--- config.mk ---
export PLATFORM = asap7
export DESIGN_NAME = mem_responder
export DESIGN_NICKNAME = d
export VERILOG_FILES = /design/src/rtl/mem_pkg.sv /design/src/rtl/word_ram.sv /design/src/rtl/mem_responder.sv
export SDC_FILE = /design/constraint.sdc
export NUM_CORES = 2
export LEC_CHECK = 0
export ABC_AREA = 0
export BUFFER_PORTS_ARGS = -buffer_cell BUFx2_ASAP7_75t_R
export CAP_MARGIN = 20
export CORE_AREA = 2 2 51.7 51.9
export CORNER = WC
export DETAILED_ROUTE_END_ITERATION = 10
export DIE_AREA = 0 0 53.7 53.9
export PLACE_DENSITY = 0.86
export SYNTH_ARGS = -nofsm -noshare
export SYNTH_HDL_FRONTEND = slang
export SYNTH_SLANG_ARGS = --single-unit
--- constraint.sdc ---
# times in ps, capacitances in fF
create_clock -name clock -period 605 [get_ports clock]
set_input_delay 90.75 -clock clock [delete_from_list [all_inputs] [get_ports clock]]
set_output_delay 90.75 -clock clock [all_outputs]
set_load 3 [all_outputs]
--- src/rtl/mem_pkg.sv ---
// Shared definitions for the memory responder: word geometry, FSM state
// encoding and a helper for sizing the wait-state counter.
package mem_pkg;

   localparam int unsigned WORD_W        = 32;
   localparam int unsigned BYTE_OFFSET_W = 2;

   typedef enum logic [1:0] {
      IDLE = 2'd0,
      WAIT = 2'd1,
      RESP = 2'd2
   } state_t;

   // Counter must hold WAIT_CYCLES; never narrower than one bit.
   function automatic int unsigned cnt_width(input int unsigned wait_cycles);
      int unsigned w;
      w = $clog2(wait_cycles + 1);
      return (w < 1) ? 1 : w;
   endfunction

   // Index width for a word array; never narrower than one bit.
   function automatic int unsigned idx_width(input int unsigned depth);
      return (depth > 1) ? $clog2(depth) : 1;
   endfunction

endpackage

--- src/rtl/word_ram.sv ---
// Single-port synchronous word array with a registered read port.
// Ports:
//   clk    - clock
//   rst_n  - async active-low reset (clears the read register only)
//   en     - perform an access this edge
//   we     - write enable (qualified by en)
//   zero   - load zero into the read register instead of array data
//   idx    - word index
//   wdata  - write data
//   rdata  - registered read data
module word_ram
   import mem_pkg::*;
#(
   parameter int unsigned DEPTH = 64,
   parameter int unsigned IDX_W = 6
) (
   input  logic              clk,
   input  logic              rst_n,
   input  logic              en,
   input  logic              we,
   input  logic              zero,
   input  logic [IDX_W-1:0]  idx,
   input  logic [WORD_W-1:0] wdata,
   output logic [WORD_W-1:0] rdata
);

   logic [WORD_W-1:0] r_mem [DEPTH];
   logic [WORD_W-1:0] r_rdata;

   // Array storage; intentionally not reset.
   always_ff @(posedge clk) begin
      if (en && we) begin
         r_mem[idx] <= wdata;
      end
   end

   // Read register; zero is used for write acks and illegal accesses.
   always_ff @(posedge clk or negedge rst_n) begin
      if (!rst_n) begin
         r_rdata <= '0;
      end else if (en) begin
         r_rdata <= zero ? '0 : r_mem[idx];
      end
   end

   assign rdata = r_rdata;

endmodule

--- src/rtl/mem_responder.sv ---
// Memory-side responder for a combined instruction/data port. Accepts one
// word request at a time, inserts WAIT_CYCLES wait states, then presents a
// read-data or write-ack response held until consumed.
// Ports:
//   clock, resetN          - clock, async active-low reset
//   reqValid/reqReady      - request handshake (reqReady registered)
//   reqWrite               - 1 = write, 0 = read
//   reqAddr                - byte address
//   reqWData               - write data
//   respValid/respReady    - response handshake (respValid registered)
//   respRData              - read data, 0 on write ack or error
//   respError              - misaligned or out-of-range access
module mem_responder
   import mem_pkg::*;
#(
   parameter int unsigned WAIT_CYCLES = 2,
   parameter int unsigned DEPTH       = 64,
   parameter int unsigned ADDR_W      = 32
) (
   input  logic              clock,
   input  logic              resetN,
   input  logic              reqValid,
   output logic              reqReady,
   input  logic              reqWrite,
   input  logic [ADDR_W-1:0] reqAddr,
   input  logic [WORD_W-1:0] reqWData,
   output logic              respValid,
   input  logic              respReady,
   output logic [WORD_W-1:0] respRData,
   output logic              respError
);

   localparam int unsigned CNT_W  = cnt_width(WAIT_CYCLES);
   localparam int unsigned IDX_W  = idx_width(DEPTH);
   localparam int unsigned WIDX_W = ADDR_W - BYTE_OFFSET_W;

   localparam logic [CNT_W-1:0]  WAIT_LAST = CNT_W'(WAIT_CYCLES);
   localparam logic [WIDX_W-1:0] DEPTH_IDX = WIDX_W'(DEPTH);

   state_t             r_state;
   state_t             w_next_state;
   logic [CNT_W-1:0]   r_cnt;
   logic [CNT_W-1:0]   w_cnt_next;

   logic               r_write;
   logic [ADDR_W-1:0]  r_addr;
   logic [WORD_W-1:0]  r_wdata;

   logic               r_req_ready;
   logic               r_resp_valid;
   logic               r_resp_error;

   logic               w_accept;
   logic               w_acc_write;
   logic [ADDR_W-1:0]  w_acc_addr;
   logic [WORD_W-1:0]  w_acc_wdata;
   logic [WIDX_W-1:0]  w_word_idx;
   logic               w_err;
   logic               w_ram_en;
   logic               w_ram_we;
   logic               w_ram_zero;
   logic [WORD_W-1:0]  w_ram_rdata;

   assign w_accept = reqValid & r_req_ready;

   // With zero wait states the access happens on the accept edge, before the
   // request is latched, so the access fields come straight from the port.
   assign w_acc_write = (r_state == IDLE) ? reqWrite : r_write;
   assign w_acc_addr  = (r_state == IDLE) ? reqAddr  : r_addr;
   assign w_acc_wdata = (r_state == IDLE) ? reqWData : r_wdata;

   // Legality of the access about to be performed.
   assign w_word_idx = w_acc_addr[ADDR_W-1:BYTE_OFFSET_W];
   assign w_err      = (|w_acc_addr[BYTE_OFFSET_W-1:0]) | (w_word_idx >= DEPTH_IDX);

   // State and counter registers.
   always_ff @(posedge clock or negedge resetN) begin
      if (!resetN) begin
         r_state <= IDLE;
         r_cnt   <= '0;
      end else begin
         r_state <= w_next_state;
         r_cnt   <= w_cnt_next;
      end
   end

   // Next-state logic and array access strobe.
   always_comb begin
      w_next_state = r_state;
      w_cnt_next   = r_cnt;
      w_ram_en     = 1'b0;
      case (r_state)
         IDLE: begin
            if (w_accept) begin
               if (WAIT_CYCLES == 0) begin
                  w_next_state = RESP;
                  w_ram_en     = 1'b1;
               end else begin
                  w_next_state = WAIT;
                  w_cnt_next   = CNT_W'(1);
               end
            end
         end
         WAIT: begin
            if (r_cnt == WAIT_LAST) begin
               w_next_state = RESP;
               w_cnt_next   = '0;
               w_ram_en     = 1'b1;
            end else begin
               w_cnt_next = r_cnt + CNT_W'(1);
            end
         end
         RESP: begin
            if (respReady) begin
               w_next_state = IDLE;
            end
         end
         default: begin
            w_next_state = IDLE;
            w_cnt_next   = '0;
         end
      endcase
   end

   assign w_ram_we   = w_acc_write & ~w_err;
   assign w_ram_zero = w_acc_write | w_err;

   // Request latch.
   always_ff @(posedge clock or negedge resetN) begin
      if (!resetN) begin
         r_write <= 1'b0;
         r_addr  <= '0;
         r_wdata <= '0;
      end else if (w_accept) begin
         r_write <= reqWrite;
         r_addr  <= reqAddr;
         r_wdata <= reqWData;
      end
   end

   // Handshake and error outputs, registered from the next state.
   always_ff @(posedge clock or negedge resetN) begin
      if (!resetN) begin
         r_req_ready  <= 1'b1;
         r_resp_valid <= 1'b0;
         r_resp_error <= 1'b0;
      end else begin
         r_req_ready  <= (w_next_state == IDLE);
         r_resp_valid <= (w_next_state == RESP);
         if (w_ram_en) begin
            r_resp_error <= w_err;
         end
      end
   end

   word_ram #(
      .DEPTH (DEPTH),
      .IDX_W (IDX_W)
   ) u_word_ram (
      .clk   (clock),
      .rst_n (resetN),
      .en    (w_ram_en),
      .we    (w_ram_we),
      .zero  (w_ram_zero),
      .idx   (w_word_idx[IDX_W-1:0]),
      .wdata (w_acc_wdata),
      .rdata (w_ram_rdata)
   );

   assign reqReady  = r_req_ready;
   assign respValid = r_resp_valid;
   assign respRData = w_ram_rdata;
   assign respError = r_resp_error;

endmodule
Word level (Yosys, flattened, before mapping)
Memories as Yosys holds them, arrays and structs flattened. Cells that the tools add are included.

Flip-flop bits (word level): 104. Bits in writable memories: 2048. Input port bits: 69. Output and inout bits: 35. Word-level logic and storage cells: 43. Memories kept: 1.

Memories: u_word_ram.r_mem (words 64, bits a word 32, rd ports 1, clocked after Yosys merged registers in 0, write ports 1, RTL line word_ram.sv:27) `logic [WORD_W-1:0] r_mem [DEPTH];`.

Add/subtract/negate cells: 1. Magnitude comparators: 1. Equality and inequality tests: 5. Mux-type cells: 15. Bitwise logic cells: 6. Reductions and logical operators: 5.

Operator list (count): 32-bit two-way mux (3); 30-bit by 7-bit >= comparator with 1-bit output, second input constant (1); 2-bit case mux with 3 select lines (2); 2-bit two-way mux (5); 2-bit equality test, second input constant (3); 1-bit two-way mux (5); 2-bit logical NOT (2); 2-bit by 1-bit adder with 2-bit output, second input constant (1); 1-bit bitwise AND (2); 2-bit by 1-bit equality test with 1-bit output, second input constant (1); 2-bit != test, second input constant (1); 1-bit NOT (2); 1-bit OR (2); 2-bit AND reduction (1); 2-bit OR reduction (1); 1-bit logical AND (1).

Longest topological paths before layout
Word-level depth: 9. Gate-level depth with buffers: 13. Gate-level depth less buffers: 8.

By module
From an unflattened synthesis, not the netlist that was laid out.

Cell total of the unflattened synthesis: 10301. Area total of the unflattened synthesis: 1399.432 um^2.

Modules (own cells, without submodules): word_ram (times used 1, cells each 9945, area each 1347.323 um^2, seq. area each 609.327 um^2); mem_responder (times used 1, cells each 356, area each 52.109 um^2, seq. area each 26.915 um^2).

Worst setup path before layout
Ideal clock, no wire load.

Kind: register to register. From: reg respValid (netlist name). To: reg u_word_ram.r_rdata[11] (netlist: u_word_ram.rdata[11]). Library setup time: 40.0 ps. Arrival: 574.1 ps. Required time: 565.0 ps. Slack: -9.2 ps. Stages on the path, launching flop included: 11. Path buffers: 3. Period minus slack after synthesis: 614.2 ps. Path through: DFFASRHQNx1 > AND2x2 > BUFx3 > OR3x1 > AND2x2 > BUFx3 > BUFx2 > OA222x2 > OA211x2 > OA31x2 > OAI21x1.

RTL lines: to (signal assigned) (RTL line word_ram.sv:42) `r_rdata <= zero ? '0 : r_mem[idx];`; to (decl) (RTL line word_ram.sv:28) `logic [WORD_W-1:0] r_rdata;`.

Worst setup path in the final report
From: reg r_state[0]. To: mem u_word_ram.r_mem[35][23].

Word-level cells in the longest chain between the ends: 9. Elaborated cells on any way between the ends: 14. Those cells by class: order compare (1); eq/ne (1); mux (6); bitwise (3); reduce/logical (3).

Ends and longest elaborated chain: from (decl) (RTL line mem_responder.sv:40) `state_t r_state;`; from (signal assigned) (RTL line mem_responder.sv:82) `r_state <= w_next_state;`; 2-bit logical NOT (RTL line mem_responder.sv:68, mem_responder.sv:69, mem_responder.sv:70); 32-bit two-way mux (RTL line mem_responder.sv:69) `assign w_acc_addr = (r_state == IDLE) ? reqAddr : r_addr;`; 30-bit by 7-bit >= comparator with 1-bit output or 2-bit OR reduction (tied branches) (RTL line mem_responder.sv:74) `assign w_err = (|w_acc_addr[BYTE_OFFSET_W-1:0]) | (w_word_idx >= DEPTH_IDX);`; 1-bit OR (RTL line mem_responder.sv:74); 1-bit NOT (RTL line mem_responder.sv:125) `assign w_ram_we = w_acc_write & ~w_err;`; 1-bit bitwise AND (RTL line mem_responder.sv:125); 1-bit logical AND (RTL line word_ram.sv:32) `if (en && we) begin`; 1-bit two-way mux (RTL line word_ram.sv:32); 1-bit two-way mux (implied by the code) (RTL line word_ram.sv:33) `r_mem[idx] <= wdata;`; to (decl) (RTL line word_ram.sv:27).

Parallel ways exist; a longest one is shown, timed or not.

==> results.json <==
{
  "num_rows": 184,
  "setup_tns_ps": -193687,
  "timing.hold.ws_ps": 14.7,
  "syn_area_per_cell_um2": 0.138,
  "layoutNonFillerInstCount": 11100,
  "max_freq_ghz": 1.34,
  "clk_pin_slew_ps": 23,
  "fin_crit_ps": 747,
  "worst-path-buf-inv": 6,
  "cts_buffers": 111,
  "cts_root_buf": "BUFx16f",
  "ioPinCount": 104,
  "synth-seq-area-share": 0.454,
  "critPathMaxFanout": 38,
  "dr_wl_m4_um": 7610,
  "clockPowerShare": 0.251,
  "finalPower_mw": 11.9,
  "place_ws_ps": -112,
  "start_kind": "flip-flop",
  "synth_ff_type": "DFFHQNx1",
  "nets": 10600,
  "routedLengthm2_um": 11000,
  "post-route-util": 0.626,
  "ant_nets": 0,
  "gp_congestion": 0.661,
  "status": "finished, violations left",
  "pwr-share-seq": 0.289,
  "power_density_nw_per_um2": 7680,
  "p_switching_mw": 4.35,
  "clkSinkCount": 2151,
  "leakage_nw": 23100,
  "hold_class": "in2reg",
  "syn-instance-count": 10100,
  "grt_pass1_vias": 89800,
  "grtUsageTotal": 0.155,
  "vias": 104000,
  "vdd_drop_max_mv": 4.87,
  "start_util": 0.569,
  "critical_path.top_delay_family": "simple AND/OR/NAND/NOR gates",
  "slowest_stage": "DFFASRHQNx1",
  "hpwl_um": 26000,
  "p_sw_frac": 0.367,
  "dpl_cell_area_um2": 1440,
  "tightest_slew_ps": 296,
  "port_buffers": 103,
  "dieArea_um2": 2890,
  "period_share": 1.24,
  "crit_arrival_ps": 872,
  "crit_path_end_kind": "flip-flop",
  "finalMaxSlewViolations": 0,
  "antennaDiodeCount": 0,
  "grt_max_degree": 67,
  "synth_warnings": 1,
  "syn2layout_area_growth_pct": 10.1,
  "skew_ps": 20.9,
  "final_common_cell": "OA21x2",
  "drive_gt1_frac": 0.408,
  "wirelength_um": 40100,
  "combPwrFrac": 0.460,
  "fin_area_um2": 1540,
  "fp.dieW_um": 53.7,
  "setup-violations-final": 2080,
  "cp.required_ps": 730,
  "p_int_mw": 7.48,
  "core_area_um2": 2470,
  "max_stage_delay_ps": 102,
  "failed_checks": "setup timing",
  "wl_per_cell_um": 3.61,
  "fin_ws_ps": -142,
  "drt_iter0_drc": 2969,
  "maxCapViolations": 0,
  "mostFrequentLayoutCells": "2175 x OA21x2, 2120 x NAND2x1, 2048 x DFFHQNx1, 760 x AO21x1, 598 x BUFx2",
  "cts_tree": "done",
  "critPathKind": "reg2reg",
  "ys_types": 40,
  "clock_latency_ps": 155,
  "synth-seq-cells": 2151,
  "rsz0062_at_grt": "yes",
  "dr.pass1.iters": 6,
  "dp.cells": 10600,
  "async_reset_ff_frac": 0.0479,
  "clk_path_buf_depth": 3,
  "viasPerCell": 9.37,
  "hold_viol_final": 0,
  "path_cells": "BUFx3 > NAND2x2 > BUFx6f > BUFx6f > OR4x1 > NOR3x1 > OA21x2 > NAND2x2 > BUFx12f > BUFx6f > OR3x1 > BUFx10 > NAND2x2 > OA21x2",
  "slew_headroom": 0.0764,
  "wl_m3_um": 19500,
  "grt_pass1_wl_um": 56000,
  "htree_levels": 3,
  "die_h_um": 53.9,
  "gr-total-overflow": 0,
  "syn_area_um2": 1400,
  "drc": 0
}
power by group through the flow:
stage / Clock, mW / Sequential, mW / Combinational (mW)
4_1_cts: 2.95 / 3.43 / 5.27
3_5_place_dp: 0 / 3.53 / 4.92
2_1_floorplan: 0 / 3.53 / 3.48
6_report: 2.98 / 3.43 / 5.45
5_1_grt: 3.04 / 3.43 / 5.50
3_3_place_gp: 0 / 3.53 / 4.89
final timing paths:
kind                            slack, ps  startpoint                  endpoint  depth (start not counted)
worst min register to register         87   respError                 respError                          1
min in group asynchronous              28      resetN                r_wdata[4]                          4
worst min-delay path                   15  reqAddr[5]                 r_addr[5]                          3
max in group asynchronous             500      resetN                  reqReady                          4
worst max register to register       -142  r_state[0]  u_word_ram.r_mem[35][23]                         14
worst max-delay path                 -142  r_state[0]  u_word_ram.r_mem[35][23]                         14
layer usage:
| metal | vias to the layer above | global-route usage | share of wire |
|---|---|---|---|
| M7 | - | 0.00310 | 0.0036 |
| M6 | 24 | 0.000275 | 0.0021 |
| M5 | 57 | 0.0435 | 0.043 |
| M4 | 1094 | 0.0566 | 0.19 |
| M3 | 10600 | 0.321 | 0.49 |
| M2 | 56400 | 0.332 | 0.28 |
| M1 | 35700 | - | - |
cell type report:
cell class,instances,area [µm²]
tie cells,103,4.51
multi-input cells,6834,680
fillers,10100,922
flip-flops and latches,2151,636
repair buffers,1279,143
inverters,52,2.27
clock buffers,180,61.1
well taps,461,13.4
clock inverters,30,3.94
worst register-to-register path: stages, from the launching register on:
cell	delay (ps)
DFFASRHQNx1	102
BUFx3	41
NAND2x2	19
BUFx6f	31
BUFx6f	28
OR4x1	63
NOR3x1	26
OA21x2	61
NAND2x2	39
BUFx12f	40
BUFx6f	34
OR3x1	53
BUFx10	50
NAND2x2	94
OA21x2	38
flip-flops by register name (all words and copies together), names as in the netlist:
register and flops:
u_word_ram.r_mem 2048, respError 1, respValid 1, u_word_ram.rdata 32, reqReady 1, r_wdata 32, r_cnt 2, r_state 1
r_write 1, r_addr 32
cell families after synthesis:
logic type	count (synthesis)	share of synthesized area
and+or+nand+nor	3051	0.193
buffers and inverters	1157	0.0636
DFF	2151	0.454
other	1	0.0000312
AOI/OAI and AO/OA	3781	0.290
repair_timing:
action / 4_1_cts / 5_1_grt
setup buffers: 83 / 14
hold endpoints to repair: 94 / 0
cloned: 24 / 26
pin swaps: 59 / 18
setup endpoints to repair: 2080 / 2080
hold buffers: 108 / 0
Yosys cell counts, types with 2 or more instances:
library cell  instances  area [µm²]
AO21x1              806        70.5
AO221x1              57        8.31
OA31x2                5        1.09
AND2x2               40        3.50
AND3x1              495        43.3
NOR2x1              106        9.27
NAND2x1            2137         187
BUFx4f               21        2.45
BUFx6f               18        2.62
BUFx3               280        24.5
NAND2x2               4       0.583
OR4x1                77        7.86
AO33x2               12        1.75
AO211x2               2       0.467
NAND3x1               5       0.802
AND4x1               78        7.96
AO32x1                8       0.933
OAI22x1             139        20.3
BUFx2               786        57.3
OR2x2                 4       0.350
OR3x1                94        8.22
OAI21x1              17        1.98
OA21x2             2175         222
AND2x4                3       0.437
INVx1                52        2.27
OA222x2              62        10.8
DFFHQNx1           2048         597
OA33x2                7        1.02
OA211x2             131        15.3
AND5x1                5       0.583
OA22x2              306        44.6
AOI211x1             15        2.62
DFFASRHQNx1         103        39.0
AOI21x1              37        4.32
Power figures use the tool's default switching activity.
